`src/rtl/reram_pulse_sequencer.sv`:
```
// reram_pulse_sequencer: Wishbone-mapped READ/SET/RESET pulse sequencer for one ReRAM crossbar cell.
// Optional verify-after-write with bounded retries is enabled by defining RERAM_VERIFY_EN.
module reram_pulse_sequencer #(
    parameter int          ROWS      = 8,
    parameter int          COLS      = 8,
    parameter int          SETUP_CYC = 2,
    parameter int          HOLD_CYC  = 2,
    parameter logic [31:0] BASE_ADR  = 32'h3000_0000,
    parameter int          MAX_RETRY = 3
) (
    input  logic            wb_clk_i,
    input  logic            wb_rst_i,
    input  logic            wbs_cyc_i,
    input  logic            wbs_stb_i,
    input  logic            wbs_we_i,
    input  logic [3:0]      wbs_sel_i,
    input  logic [31:0]     wbs_adr_i,
    input  logic [31:0]     wbs_dat_i,
    output logic            wbs_ack_o,
    output logic [31:0]     wbs_dat_o,
    output logic [ROWS-1:0] row_en,
    output logic [COLS-1:0] col_en,
    output logic            drive_set,
    output logic            drive_reset,
    output logic            sense_en,
    input  logic            sense_in,
    output logic            irq
);
    typedef enum logic [2:0] {
        IDLE, SETUP, PULSE, HOLD, DONE
`ifdef RERAM_VERIFY_EN
        , VSETUP, VSENSE
`endif
    } state_t;

    state_t      state, state_n;
    logic [15:0] cnt, reload, pw, pw_run;
    logic [7:0]  row, col, row_run, col_run, row_new, col_new;
    logic [1:0]  op, op_run, op_new;
    logic [3:0]  retries;
    logic        done, err, result, go, busy, acc, sel, vsense, vfail, bad, sample;
    logic [31:0] rdata;
    logic        unused_bits;

    assign unused_bits = ^{wbs_adr_i[1:0], wbs_dat_i[30:24]};
    assign acc = wbs_cyc_i && wbs_stb_i && wbs_adr_i[31:4] == BASE_ADR[31:4] && !wbs_ack_o;
    assign busy = state != IDLE;
    assign op_new = wbs_sel_i[0] ? wbs_dat_i[1:0] : op;
    assign row_new = wbs_sel_i[1] ? wbs_dat_i[15:8] : row;
    assign col_new = wbs_sel_i[2] ? wbs_dat_i[23:16] : col;
    assign bad = op_new == 2'd3 || int'(row_new) >= ROWS || int'(col_new) >= COLS;
    assign sample = cnt == 16'd0 && ((state == PULSE && op_run == 2'd0) || vsense);

`ifdef RERAM_VERIFY_EN
    assign vsense = state == VSENSE;
    assign vfail = vsense && cnt == 16'd0 && sense_in != (op_run == 2'd1);
`else
    assign vsense = 1'b0;
    assign vfail = 1'b0;
`endif

    // Register read mux
    always_comb begin
        rdata = '0;
        if (wbs_adr_i[3:2] == 2'd0) rdata = {8'd0, col, row, 6'd0, op};
        else if (wbs_adr_i[3:2] == 2'd1) rdata = {16'd0, pw};
        else if (wbs_adr_i[3:2] == 2'd2) rdata = {24'd0, retries, err, result, done, busy};
    end

    // Wishbone slave, configuration/status registers and start acceptance
    always_ff @(posedge wb_clk_i or posedge wb_rst_i) begin
        if (wb_rst_i) begin
            wbs_ack_o <= 1'b0;
            wbs_dat_o <= '0;
            op <= '0;
            row <= '0;
            col <= '0;
            pw <= 16'd10;
            done <= 1'b0;
            err <= 1'b0;
            result <= 1'b0;
            go <= 1'b0;
            op_run <= '0;
            row_run <= '0;
            col_run <= '0;
            pw_run <= 16'd1;
            retries <= '0;
        end else begin
            wbs_ack_o <= acc;
            wbs_dat_o <= acc && !wbs_we_i ? rdata : '0;
            go <= 1'b0;
            if (acc && wbs_we_i && wbs_adr_i[3:2] == 2'd0) begin
                op <= op_new;
                row <= row_new;
                col <= col_new;
                if (wbs_sel_i[3] && wbs_dat_i[31]) begin
                    if (busy || go || bad) err <= 1'b1;
                    else begin
                        go <= 1'b1;
                        op_run <= op_new;
                        row_run <= row_new;
                        col_run <= col_new;
                        pw_run <= pw == 16'd0 ? 16'd1 : pw;
                        retries <= '0;
                    end
                end
            end
            if (acc && wbs_we_i && wbs_adr_i[3:2] == 2'd1) begin
                if (wbs_sel_i[0]) pw[7:0] <= wbs_dat_i[7:0];
                if (wbs_sel_i[1]) pw[15:8] <= wbs_dat_i[15:8];
            end
            if (acc && wbs_we_i && wbs_adr_i[3:2] == 2'd2 && wbs_sel_i[0]) begin
                if (wbs_dat_i[1]) done <= 1'b0;
                if (wbs_dat_i[3]) err <= 1'b0;
            end
            if (state_n == DONE) done <= 1'b1;
            if (sample) result <= sense_in;
            if (vfail && int'(retries) < MAX_RETRY) retries <= retries + 4'd1;
            if (vfail && int'(retries) >= MAX_RETRY) err <= 1'b1;
        end
    end

    // State register and per-state down-counter, reloaded on every state entry
    always_ff @(posedge wb_clk_i or posedge wb_rst_i) begin
        if (wb_rst_i) begin
            state <= IDLE;
            cnt <= '0;
        end else begin
            state <= state_n;
            cnt <= state_n != state ? reload : cnt != 16'd0 ? cnt - 16'd1 : cnt;
        end
    end

    // Next-state, counter reload and crossbar drive decode
    always_comb begin
        state_n = state;
        reload = '0;
        case (state)
            IDLE:  if (go) state_n = SETUP;
            SETUP: if (cnt == 16'd0) state_n = PULSE;
            PULSE: if (cnt == 16'd0) state_n = HOLD;
`ifdef RERAM_VERIFY_EN
            HOLD:   if (cnt == 16'd0) state_n = op_run == 2'd0 ? DONE : VSETUP;
            VSETUP: if (cnt == 16'd0) state_n = VSENSE;
            VSENSE: if (cnt == 16'd0) state_n = vfail && int'(retries) < MAX_RETRY ? SETUP : DONE;
`else
            HOLD:  if (cnt == 16'd0) state_n = DONE;
`endif
            default: state_n = IDLE;
        endcase
        if (state_n == SETUP) reload = 16'(SETUP_CYC - 1);
        if (state_n == PULSE) reload = pw_run - 16'd1;
        if (state_n == HOLD) reload = 16'(HOLD_CYC - 1);
`ifdef RERAM_VERIFY_EN
        if (state_n == VSETUP) reload = 16'(SETUP_CYC - 1);
        if (state_n == VSENSE) reload = pw_run - 16'd1;
`endif
        sel = state != IDLE && state != DONE;
        row_en = sel ? {{(ROWS-1){1'b0}}, 1'b1} << row_run : '0;
        col_en = sel ? {{(COLS-1){1'b0}}, 1'b1} << col_run : '0;
        drive_set = state == PULSE && op_run == 2'd1;
        drive_reset = state == PULSE && op_run == 2'd2;
        sense_en = (state == PULSE && op_run == 2'd0) || vsense;
        irq = state == DONE;
    end
endmodule

```
`config.mk`:
```
export PLATFORM = ihp-sg13g2
export DESIGN_NAME = reram_pulse_sequencer
export DESIGN_NICKNAME = d
export VERILOG_FILES = /design/src/rtl/reram_pulse_sequencer.sv
export SDC_FILE = /design/constraint.sdc
export NUM_CORES = 1
export LEC_CHECK = 0
export BUFFER_PORTS_ARGS = -buffer_cell sg13g2_buf_2
export CORE_MARGIN = 20
export CORE_UTILIZATION = 50
export DETAILED_ROUTE_END_ITERATION = 6
export PLACE_DENSITY = 0.82
export SLEW_MARGIN = 0
export SYNTH_ARGS = -nofsm -noshare
export SYNTH_HDL_FRONTEND = slang
export SYNTH_SLANG_ARGS = --single-unit
```
`constraint.sdc`:
```
create_clock -name wb_clk_i -period 8.6 [get_ports wb_clk_i]
set_clock_uncertainty 0.15 [all_clocks]
set_input_delay 2.58 -clock wb_clk_i [delete_from_list [all_inputs] [get_ports wb_clk_i]]
set_output_delay 2.58 -clock wb_clk_i [all_outputs]
set_load 0.005 [all_outputs]
```
==> Yosys cells after proc, flatten, opt, wreduce, memory -nomap -nowiden <==
Cells that the tools add are included.
{ "word_totals": {"input_bits": 74, "wordCells": 106, "out_inout_bits": 53, "register_bits": 124} }
{ "classes": {"eq_ne": 16, "reduce_logical": 35, "n_addsub": 2, "n_mux": 31, "n_bitwise": 1, "shifts": 2, "magnitude_cmp": 2} }
{ "ops": {"columns": ["op", "n"], "rows": [
  ["16-bit two-way mux", 6],
  ["16-bit zero test", 2],
  ["32-bit two-way mux", 1],
  ["8-bit two-way mux", 4],
  ["16-bit by 1-bit subtractor with 16-bit output (second input constant)", 2],
  ["28-bit by 26-bit equality test with 1-bit output (second input constant)", 1],
  ["24-bit two-way mux", 1],
  ["8-bit by 4-bit >= comparator with 1-bit output (second input constant)", 2],
  ["16-bit nonzero test", 1],
  ["1-bit by 8-bit left shift with 8-bit output (first input constant)", 2],
  ["1-bit logical AND", 15],
  ["3-bit by 2-bit equality test with 1-bit output (second input constant)", 4],
  ["1-bit two-way mux", 12],
  ["3-bit two-way mux", 4],
  ["3-bit one-hot mux with 4 select lines", 1],
  ["2-bit equality test (second input constant)", 3],
  ["3-bit by 1-bit equality test with 1-bit output (second input constant)", 2],
  ["3-bit equality test (second input constant)", 2],
  ["2-bit AND reduction", 3],
  ["2-bit nonzero test", 3],
  ["2-bit by 1-bit equality test with 1-bit output (second input constant)", 2],
  ["2-bit zero test", 2],
  ["1-bit logical OR", 4],
  ["4-bit two-way mux", 1],
  ["other kinds (8)", 9]
]} }

==> Longest topological paths before layout <==
Gate-level depths: netlist (run 1).
{ "logic_depth": {"depth_word": 10, "depth_mapped": 8, "mapped_depth_nobuf": 5} }

==> Worst setup path before layout (run 1) <==
No wires, ideal clock.
{ "synth_path": {"path_type": "input to register", "startpoint": "input wbs_adr_i[27]", "endpoint": "register pw_run[2]", "setup_ns": 0.122, "slack_ns": 4.798, "path_stages": 7, "t_arrival_ns": 3.529, "path_buffers": 2, "cell_sequence": "nor4_2 > nand4_1 > nor3_2 > and4_1 > buf_8 > buf_8 > mux2_1"} }
{ "synth_via": {"elab_chain_cells": 6} }
{ "synth_lines": {"columns": ["element", "line", "text"], "rows": [
  ["start: declaration", "17", "input logic [31:0] wbs_adr_i,"],
  ["28-bit by 26-bit equality test with 1-bit output", "46", "assign acc = wbs_cyc_i && wbs_stb_i && wbs_adr_i[31:4] == BASE_ADR[31:4] && !wbs_ack_o;"],
  ["1-bit logical AND (2 in a row)", "46", null],
  ["1-bit logical AND (2 in a row)", "92", "if (acc && wbs_we_i && wbs_adr_i[3:2] == 2'd0) begin"],
  ["3-bit AND reduction (no source line)", null, null],
  ["end signal: assignment", "103", "pw_run <= pw == 16'd0 ? 16'd1 : pw;"],
  ["end: declaration", "37", "logic [15:0] cnt, reload, pw, pw_run;"]
]} }
No other way between the ends.
A chain may end at the register's enable or synchronous reset.

==> Worst setup path after layout (run 1) <==
{ "layout_path": {"startpoint": "input wbs_adr_i[27]", "endpoint": "register col_run[2]"} }
{ "layout_via": {"elab_chain_cells": 6} }
{ "layout_lines": {"columns": ["element", "line", "text"], "rows": [
  ["28-bit by 26-bit equality test with 1-bit output", "46", null],
  ["1-bit logical AND (2 in a row)", "46", null],
  ["1-bit logical AND (2 in a row)", "92", null],
  ["3-bit AND reduction (no source line)", null, null],
  ["end signal: assignment", "102", "col_run <= col_new;"],
  ["end: declaration", "38", "logic [7:0] row, col, row_run, col_run, row_new, col_new;"]
]} }
No other way between the ends.

==> results of run 1 <==
-- flip-flops by register name (all words and copies together), names as in the netlist --
signal	cells
wbs_dat_o	24
cnt	16
pw	16
pw_run	16
col	8
col_run	8
row	8
row_run	8
state	3
op	2
op_run	2
done	1
err	1
go	1
result	1
wbs_ack_o	1
-- metal layers --
metal	track usage, %	share of wire (%)	routed length, microns
Metal2	22.6	56	11600
Metal4	0.0809	3.5	725
Metal5	0	0.019	4
Metal3	12.3	41	8490
-- stage by stage --
| stage | area [sq um] | cells |
|---|---|---|
| 2_1_floorplan | 10200 | 516 |
| 3_5_place_dp | 11000 | 617 |
| 6_report | 12600 | 678 |
| 4_1_cts | 12600 | 678 |
| 3_3_place_gp | 11000 | 617 |
| 5_1_grt | 12600 | 678 |
-- worst max path at each step --
stage,startpoint,slack [ns],cells past startpoint,endpoint
floorplan,wb_rst_i,3.67,1,cnt[0]
global placement,wbs_adr_i[23],4.06,9,col_run[1]
detailed placement,wbs_adr_i[27],4.01,9,col_run[2]
CTS,wbs_adr_i[27],4.27,9,col_run[2]
global route,wbs_adr_i[27],4.15,9,col_run[2]
finish,wbs_adr_i[27],4.26,9,col_run[2]
-- power groups by stage --
stage,clock [uW],combinational [uW],sequential (uW)
detailed placement,0,41.8,739
CTS,772,42.7,734
global placement,0,40.1,739
global route,802,46.9,734
finish,770,43.2,734
floorplan,0,23.5,741
-- final cells by class --
class,count,area (sq um)
multi-input cells,338,3980
clock inverters,12,65.3
repair buffers,138,1200
inverters,17,92.5
fillers,895,7290
clock buffers,49,1500
flip-flops and latches,116,5680
tie cells,8,58.1
-- logic make-up after synthesis --
kind of cell           after synthesis
AO/OA/AOI/OAI                       51
XOR/XNOR                            20
buffers and inverters               54
flip-flops                         116
multiplexers                        71
other                                1
AND/OR/NAND/NOR                    196
-- cells in the final DEF (no fill, tap or decap) --
| master | n |
|---|---|
| xor2_1 | 5 |
| nor2_1 | 37 |
| nor4_1 | 19 |
| tielo | 8 |
| nor4_2 | 6 |
| o21ai_1 | 26 |
| buf_16 | 16 |
| nor2b_1 | 18 |
| xnor2_1 | 15 |
| or4_1 | 6 |
| buf_2 | 109 |
| and3_1 | 5 |
| dfrbpq_1 | 116 |
| nand3b_1 | 2 |
| nand2b_1 | 12 |
| a221oi_1 | 1 |
| and2_1 | 27 |
| nand4_1 | 12 |
| a22oi_1 | 6 |
| a21oi_1 | 13 |
| nor3_2 | 2 |
| inv_1 | 29 |
| and4_1 | 2 |
| mux2_1 | 71 |
| nor3_1 | 17 |
| nand2_1 | 19 |
| nand3_1 | 8 |
| or2_1 | 1 |
| buf_1 | 29 |
| buf_8 | 33 |
| or3_1 | 3 |
| a21o_1 | 5 |
==> reports/metrics.csv, run 1 <==
metric,value,unit
grt_pass1_wl,31700,microns
postCtsSetupBuffers,0,
path_cells,buf_2 > nor4_2 > nand4_1 > nor3_2 > and4_1 > buf_1 > buf_1 > buf_1 > mux2_1,
p_int,1300,uW
synth_simple_gate_area_share,18.7,%
cts_hold_buf,0,
cts_buffer_depth,3,
crit_arrival,4.43,ns
cp.required,8.68,ns
insertion_delay,0.37,ns
hp-class,flip-flop to flip-flop,
status,"finished, violations left",
synthTopCellsByArea,"dfrbpq_1, mux2_1, nor2_1",
crit_type,primary input to flip-flop,
swShare,15.7,%
ys_top_cells_by_count,"dfrbpq_1, mux2_1, nor2_1, and2_1, o21ai_1",
core,19900,sq um
crit_path_max_incr_delay,0.27,ns
final.period_utilization,50.5,%
wl,20800,microns
synthMuxAreaShare,12.7,%
min_path_cells,1,
synth_area,10200,sq um
rrSetupSlack,6.21,ns
numCtsBuffers,49,
path_common_cell,buf_1,
post_route_cells_drive_above_1_share,24.5,%
cts_resized,0,
dp.final_hpwl,15000,microns
p_per_area,123,nW/um^2
synth_seq_cells,116,
yosys_warnings,1,
slew_viol_final,0,
tightest_slew,0.688,ns
leakage,0.565,uW
max_freq,0.230,GHz
drt_iter0_markers,307,
regToRegEndpoint,col_run[2],
fin_util,63.3,%
grt_setup_unrepaired,no,
r2r_cells,9,
overflow,0,
min-delay-start,col_run[3],
drt-wirelength-per-cell,30.7,microns
ir_worst_vdd,1.75,mV
cp_slowest_cell,and4_1,
tap_cells,0,
clkPwrFrac,49.8,%
grtUsageTotal,8.43,%
grt_max_degree,17,
critPathMaxFanout,8,
setup-tns-final,0,ns
comb_power_share,2.8,%
yosysTopAreaCell,dfrbpq_1,
drv_fanout,1,
min_period,4.34,ns
cts_root_buf,buf_8,
finalSetupViolCount,0,
cts.sinks,116,
via_per_inst,6.42,
endpoint_kind,flip-flop,
die_w,183,microns
whs,0.124,ns
seq_power_share,47.4,%
syn_to_final_growth,23.8,%
synth_comb_area_leader,simple AND/OR/NAND/NOR gates,
switchingPower,243,uW
firstDrtPassIters,4,
yosysMostFrequentCell,dfrbpq_1,
path_buf_inv,4,
syn_area_per_cell,20.0,sq um
drc,0,
r2r_start,state[2],
num_antenna_cells,0,
synth_xor_area_share,2.86,%
htreeDepth,5,
synth-seq-area-share,55.9,%
start_kind,primary input,
grt_pass1_vias,4451,
core.rowCount,37,
violations,fanout limit,
maxCapViolCount,0,
dr_total_vias,4351,
die_area,33300,sq um
start_util,51.1,%
synth_cell_types,32,
cts_tree,done,
cp_top_family,simple AND/OR/NAND/NOR gates,
post-place-ws,4.01,ns
hold_end,col_run[3],
maxSlewHeadroom,72.6,%
io_pins,127,
finalHoldViolCount,0,
synth_top_area_share,55.9,%
portBuffers,109,
synth-main-ff-cell,dfrbpq_1,
power,1550,uW
clkTransAtPathRegs,0.02,ns
gp_congestion,0.619,
antenna_found_initial,0,
antenna_left,0,
die_y,183,microns
final_nets,742,
netlist_instances,509,
fin_ws,4.26,ns
synth_compound_area_share,4.89,%
Power figures use the tool's default switching activity.
==> run 2, diff against run 1 <==
ABC_AREA = 1   (was default)
CORE_UTILIZATION = 49   (was 50)
PLACE_DENSITY = 0.84   (was 0.82)
clock period = 3.5 ns   (was 8.6 ns; I/O delays follow)
==> run 2 against run 1 <==
The run still ends with fanout limit unresolved. Sequential power is 140% higher. Sequential share of layout area is 0.12 points lower. Clock power is 150% higher. Cell count is 19% higher. Routed wire length is 2.5% higher. Via count is 13% higher. Core utilization is 2.1 points higher. Largest cell class unchanged. Die area is 0.38% lower. Clock-buffer cell count stayed put. Flip-flop and latch count stayed put. Global-route usage is 0.24 points higher. Power is 140% higher.
==> reports/metrics.csv, run 2 <==
metric,value,unit
wl,21400,microns
numCtsBuffers,49,
synth-main-ff-cell,dfrbpq_1,
violations,fanout limit,
yosysMostFrequentCell,dfrbpq_1,
crit_arrival,2.84,ns
comb_power_share,2.0,%
post_route_cells_drive_above_1_share,21.0,%
postCtsSetupBuffers,0,
cts_hold_buf,0,
tap_cells,0,
power,3740,uW
cts_buffer_depth,3,
finalSetupViolCount,0,
post-place-ws,0.515,ns
firstDrtPassIters,4,
fin_ws,0.741,ns
endpoint_kind,flip-flop,
switchingPower,571,uW
cts.sinks,116,
die_w,182,microns
cts_root_buf,buf_8,
final_common_cell,dfrbpq_1,
hp-class,flip-flop to flip-flop,
setup-tns-final,0,ns
p_int,3170,uW
htreeDepth,5,
grt_setup_unrepaired,no,
min_path_cells,1,
mostFrequentLayoutCells,"dfrbpq_1, buf_2, nand2_1, inv_1, o21ai_1",
synthTopCellsByArea,"dfrbpq_1, nand2_1, o21ai_1",
largest-register,wbs_dat_o,
clkTransAtPathRegs,0.02,ns
grt_pass1_wl,32900,microns
critPathMaxFanout,8,
drv_fanout,1,
synth_top_area_share,57.4,%
io_pins,127,
maxSlewHeadroom,86.5,%
cts_tree,done,
start_util,51.4,%
cts_resized,0,
synth_seq_cells,116,
dr_total_vias,4927,
status,"finished, violations left",
crit_type,primary input to flip-flop,
core.rowCount,36,
grt_max_degree,17,
dp.final_hpwl,16100,microns
ys_top_cells_by_count,"dfrbpq_1, nand2_1, o21ai_1, inv_1, nor2_1",
portBuffers,109,
final_nets,872,
ir_worst_vdd,14.2,mV
final.period_utilization,78.8,%
largest_reg_flops,24,
drc,0,
die_y,182,microns
syn_area_per_cell,16.1,sq um
synth_area,9910,sq um
finalHoldViolCount,0,
num_antenna_cells,0,
seq_power_share,47.6,%
via_per_inst,6.10,
antenna_left,0,
antenna_found_initial,0,
cp.required,3.58,ns
min_period,2.76,ns
clkPwrFrac,50.4,%
dp_cells,747,
core,19300,sq um
insertion_delay,0.37,ns
synth-seq-area-share,57.4,%
max_freq,0.362,GHz
drt-wirelength-per-cell,26.4,microns
yosysTopAreaCell,dfrbpq_1,
leakage,0.516,uW
maxCapViolCount,0,
grtUsageTotal,8.67,%
netlist_instances,615,
syn_to_final_growth,27.3,%
tightest_slew,0.337,ns
die_area,33200,sq um
overflow,0,
fin_cells,808,
slew_viol_final,0,
fin_util,65.5,%
gp_congestion,0.550,
drt_iter0_markers,274,
r2r_cells,13,
yosys_warnings,1,
synth_cell_types,29,
swShare,15.3,%
p_per_area,296,nW/um^2
start_kind,primary input,
grt_pass1_vias,4775,
[run 2: cell families (layout without fill, tap and decap cells)]
family	count (synthesis)	in the layout	share of synthesized area (%)
buffers and inverters	104	290	6.46
AOI/OAI and AO/OA	129	129	12.6
muxes	12	12	2.20
and+or+nand+nor	250	250	20.9
other	1	8	0.0733
DFF	116	116	57.4
xor gates and xnor gates	3	3	0.440
[run 2: worst paths after layout]
path | endpoint | slack (ns) | startpoint
max in group asynchronous | wbs_dat_o[19] | 1.58 | wb_rst_i
hold / removal | pw_run[1] | 0.12 | pw[1]
setup reg to reg | result | 1.00 | cnt[0]
setup / recovery | pw_run[6] | 0.74 | wbs_adr_i[24]
min in group asynchronous | cnt[10] | 0.86 | wb_rst_i
hold reg to reg | pw_run[1] | 0.12 | pw[1]
[run 2: layout make-up]
type                       count  area (sq um)
inverter                      75           410
clock buffer                  49          1500
sequential                   116          5680
fill                         898          6660
multi-input combinational    394          3580
clock inverter                12          65.3
tie                            8          58.1
timing repair buffer         154          1320
[run 2: per-layer routing]
layer | GRT usage [%] | up-vias | wire length, microns
Metal1 | - | 2487 | -
Metal2 | 24.2 | 2246 | 12100
Metal3 | 11.8 | 192 | 8090
Metal4 | 0.175 | 2 | 1190
Metal5 | 0 | - | 15
[run 2: critical path: stages]
cell and delay [ns]:
buf_2 0.06, inv_1 0.04, nand4_1 0.09, nor4_1 0.12
nand3_1 0.13, nor3_1 0.24, nand2_1 0.26, nor2_1 0.18
nand2_1 0.20, buf_1 0.17, buf_1 0.17, o21ai_1 0.13
[run 2: through the flow]
| step | instance area [sq um] | hold slack [ns] |
|---|---|---|
| floorplan | 9960 | 0.106 |
| global placement | 11000 | 0.113 |
| detailed placement | 11000 | 0.118 |
| CTS | 12600 | 0.127 |
| global route | 12600 | 0.121 |
| finish | 12600 | 0.121 |
[run 2: power by group through the flow]
| stage | Combinational, uW | Sequential (uW) | Clock [uW] |
|---|---|---|---|
| floorplan | 34.8 | 1800 | 0 |
| global placement | 70.7 | 1790 | 0 |
| detailed placement | 73.8 | 1790 | 0 |
| CTS | 74.9 | 1780 | 1900 |
| global route | 84.0 | 1780 | 1970 |
| finish | 76.0 | 1780 | 1890 |
==> run 3, diff against run 2 <==
CORE_UTILIZATION = 50   (was 49)
PLACE_DENSITY = 0.83   (was 0.84)
clock period = 2.6 ns   (was 3.5 ns; I/O delays follow)
==> run 3 against run 2 <==
The run still ends with fanout limit unresolved. Clock-buffer cell count is the same. Clock power is 35% higher. Die area fell by 1.6%. Largest cell class unchanged. Largest power group unchanged.
==> reports/metrics.csv, run 3 (synthesis gave the netlist of run 2 again) <==
metric,value,unit
htreeDepth,5,
regArea,5680,sq um
crit_type,flip-flop to flip-flop,
grt_pass1_wl,32300,microns
final_common_cell,dfrbpq_1,
power,5050,uW
grt_setup_unrepaired,no,
rrSetupSlack,0.22,ns
grtUsageTotal,8.58,%
hp-class,flip-flop to flip-flop,
endpoint_kind,flip-flop,
min_period,2.38,ns
grt_max_degree,17,
final_nets,878,
seq_power_share,47.4,%
min_path_cells,1,
violations,fanout limit,
die_y,181,microns
start_kind,flip-flop,
clkPwrFrac,50.6,%
wl,20900,microns
numCtsBuffers,49,
io_pins,127,
clkTransAtPathRegs,0.02,ns
drt-wirelength-per-cell,25.7,microns
core.rowCount,36,
num_antenna_cells,0,
cts_root_buf,buf_8,
min-delay-start,row_run[4],
crit_arrival,2.47,ns
largest-register,wbs_dat_o,
wirelength_metal2,11800,microns
grt_pass1_vias,4733,
cts.sinks,116,
cts_hold_buf,0,
critPathMaxFanout,8,
max_freq,0.421,GHz
p_int,4270,uW
die_w,181,microns
gp_congestion,0.559,
comb_power_share,2.0,%
cts_tree,done,
insertion_delay,0.37,ns
regToRegEndpoint,cnt[8],
die_area,32700,sq um
dr_total_vias,4910,
via_per_inst,6.03,
overflow,0,
largest_reg_flops,24,
cts_buffer_depth,3,
antenna_found_initial,0,
hold_end,row_run[4],
maxCapViolCount,0,
core,19100,sq um
finalSetupViolCount,0,
leakage,0.506,uW
p_per_area,398,nW/um^2
maxSlewHeadroom,86.6,%
tightest_slew,0.335,ns
portBuffers,109,
final.period_utilization,91.4,%
drc,0,
antenna_left,0,
drt_iter0_markers,265,
r2r_cells,13,
swShare,15.5,%
start_util,52.0,%
status,"finished, violations left",
slew_viol_final,0,
design_area,12700,sq um
dpl_cell_area,11100,sq um
top_layer,Metal4,
nFillCells,850,
cp.required,2.69,ns
r2r_start,cnt[0],
dp.final_hpwl,16000,microns
setup-tns-final,0,ns
cts_resized,0,
post_route_cells_drive_above_1_share,21.6,%
syn_to_final_growth,28.1,%
tap_cells,0,
multi_input_area,3580,sq um
firstDrtPassIters,4,
ir_worst_vdd,11.1,mV
mostFrequentLayoutCells,"dfrbpq_1, buf_2, nand2_1, inv_1, o21ai_1",
postCtsSetupBuffers,0,
routed-wl-metal3,8060,microns
switchingPower,783,uW
drv_fanout,1,
finalHoldViolCount,0,
wl_metal4,991,microns
[run 3: changes by cell type in the layout (fill, tap and decap cells not counted)]
| cell | delta |
|---|---|
| buf_2 | +3 |
| buf_1 | +1 |
| inv_2 | +1 |
| inv_1 | -1 |
| buf_8 | +1 |
| buf_4 | +1 |
[run 3: metrics by stage]
step	setup WS, ns	util (%)	instances	hold WS (ns)
CTS	0.176	66.4	812	0.124
global placement	0.131	58.2	751	0.114
global route	0.000763	66.5	814	0.134
floorplan	0.249	-	622	0.106
detailed placement	0.0883	58.2	751	0.117
finish	0.223	66.5	814	0.122
[run 3: worst max path at each step]
| stage | cells after the start | start | slack, ns | endpoint |
|---|---|---|---|---|
| CTS | 12 | cnt[0] | 0.18 | cnt[5] |
| global placement | 12 | wbs_adr_i[24] | 0.13 | pw_run[10] |
| global route | 17 | pw_run[0] | 0.0008 | cnt[15] |
| detailed placement | 12 | wbs_adr_i[24] | 0.09 | pw_run[8] |
| floorplan | 12 | wbs_adr_i[24] | 0.25 | col_run[0] |
| finish | 13 | cnt[0] | 0.22 | cnt[8] |
[run 3: worst max-delay path, stage by stage (launching register included)]
cell      delay [ns]
dfrbpq_1        0.20
nor2_2          0.11
nand4_1         0.21
nor3_2          0.17
nand3_1         0.24
nor3_2          0.15
nand3_1         0.12
buf_4           0.10
nor3_2          0.10
nand3_1         0.14
buf_1           0.18
buf_1           0.15
a21oi_1         0.13
a21o_1          0.10
[run 3: power groups by stage]
stage | registers [uW] | clock network [uW] | logic (uW)
after global placement | 2410 | 0 | 96.2
after floorplan | 2410 | 0 | 46.9
after CTS | 2390 | 2560 | 101
after detailed placement | 2410 | 0 | 99.9
after global routing | 2390 | 2660 | 113
final | 2390 | 2550 | 102
[run 3: final cells by class]
class / count / area share (%)
Clock buffer: 49 / 11.9
Clock inverter: 12 / 0.515
Inverter: 75 / 3.25
Multi-Input combinational cell: 394 / 28.2
Sequential cell: 116 / 44.8
Tie cell: 8 / 0.458
Timing Repair Buffer: 160 / 10.9
[run 3: per-layer routing]
metal | track usage (%) | vias to the layer above
Metal4 | 0.342 | 0
Metal1 | - | 2506
Metal3 | 11.7 | 174
Metal5 | 0 | -
Metal2 | 23.8 | 2230
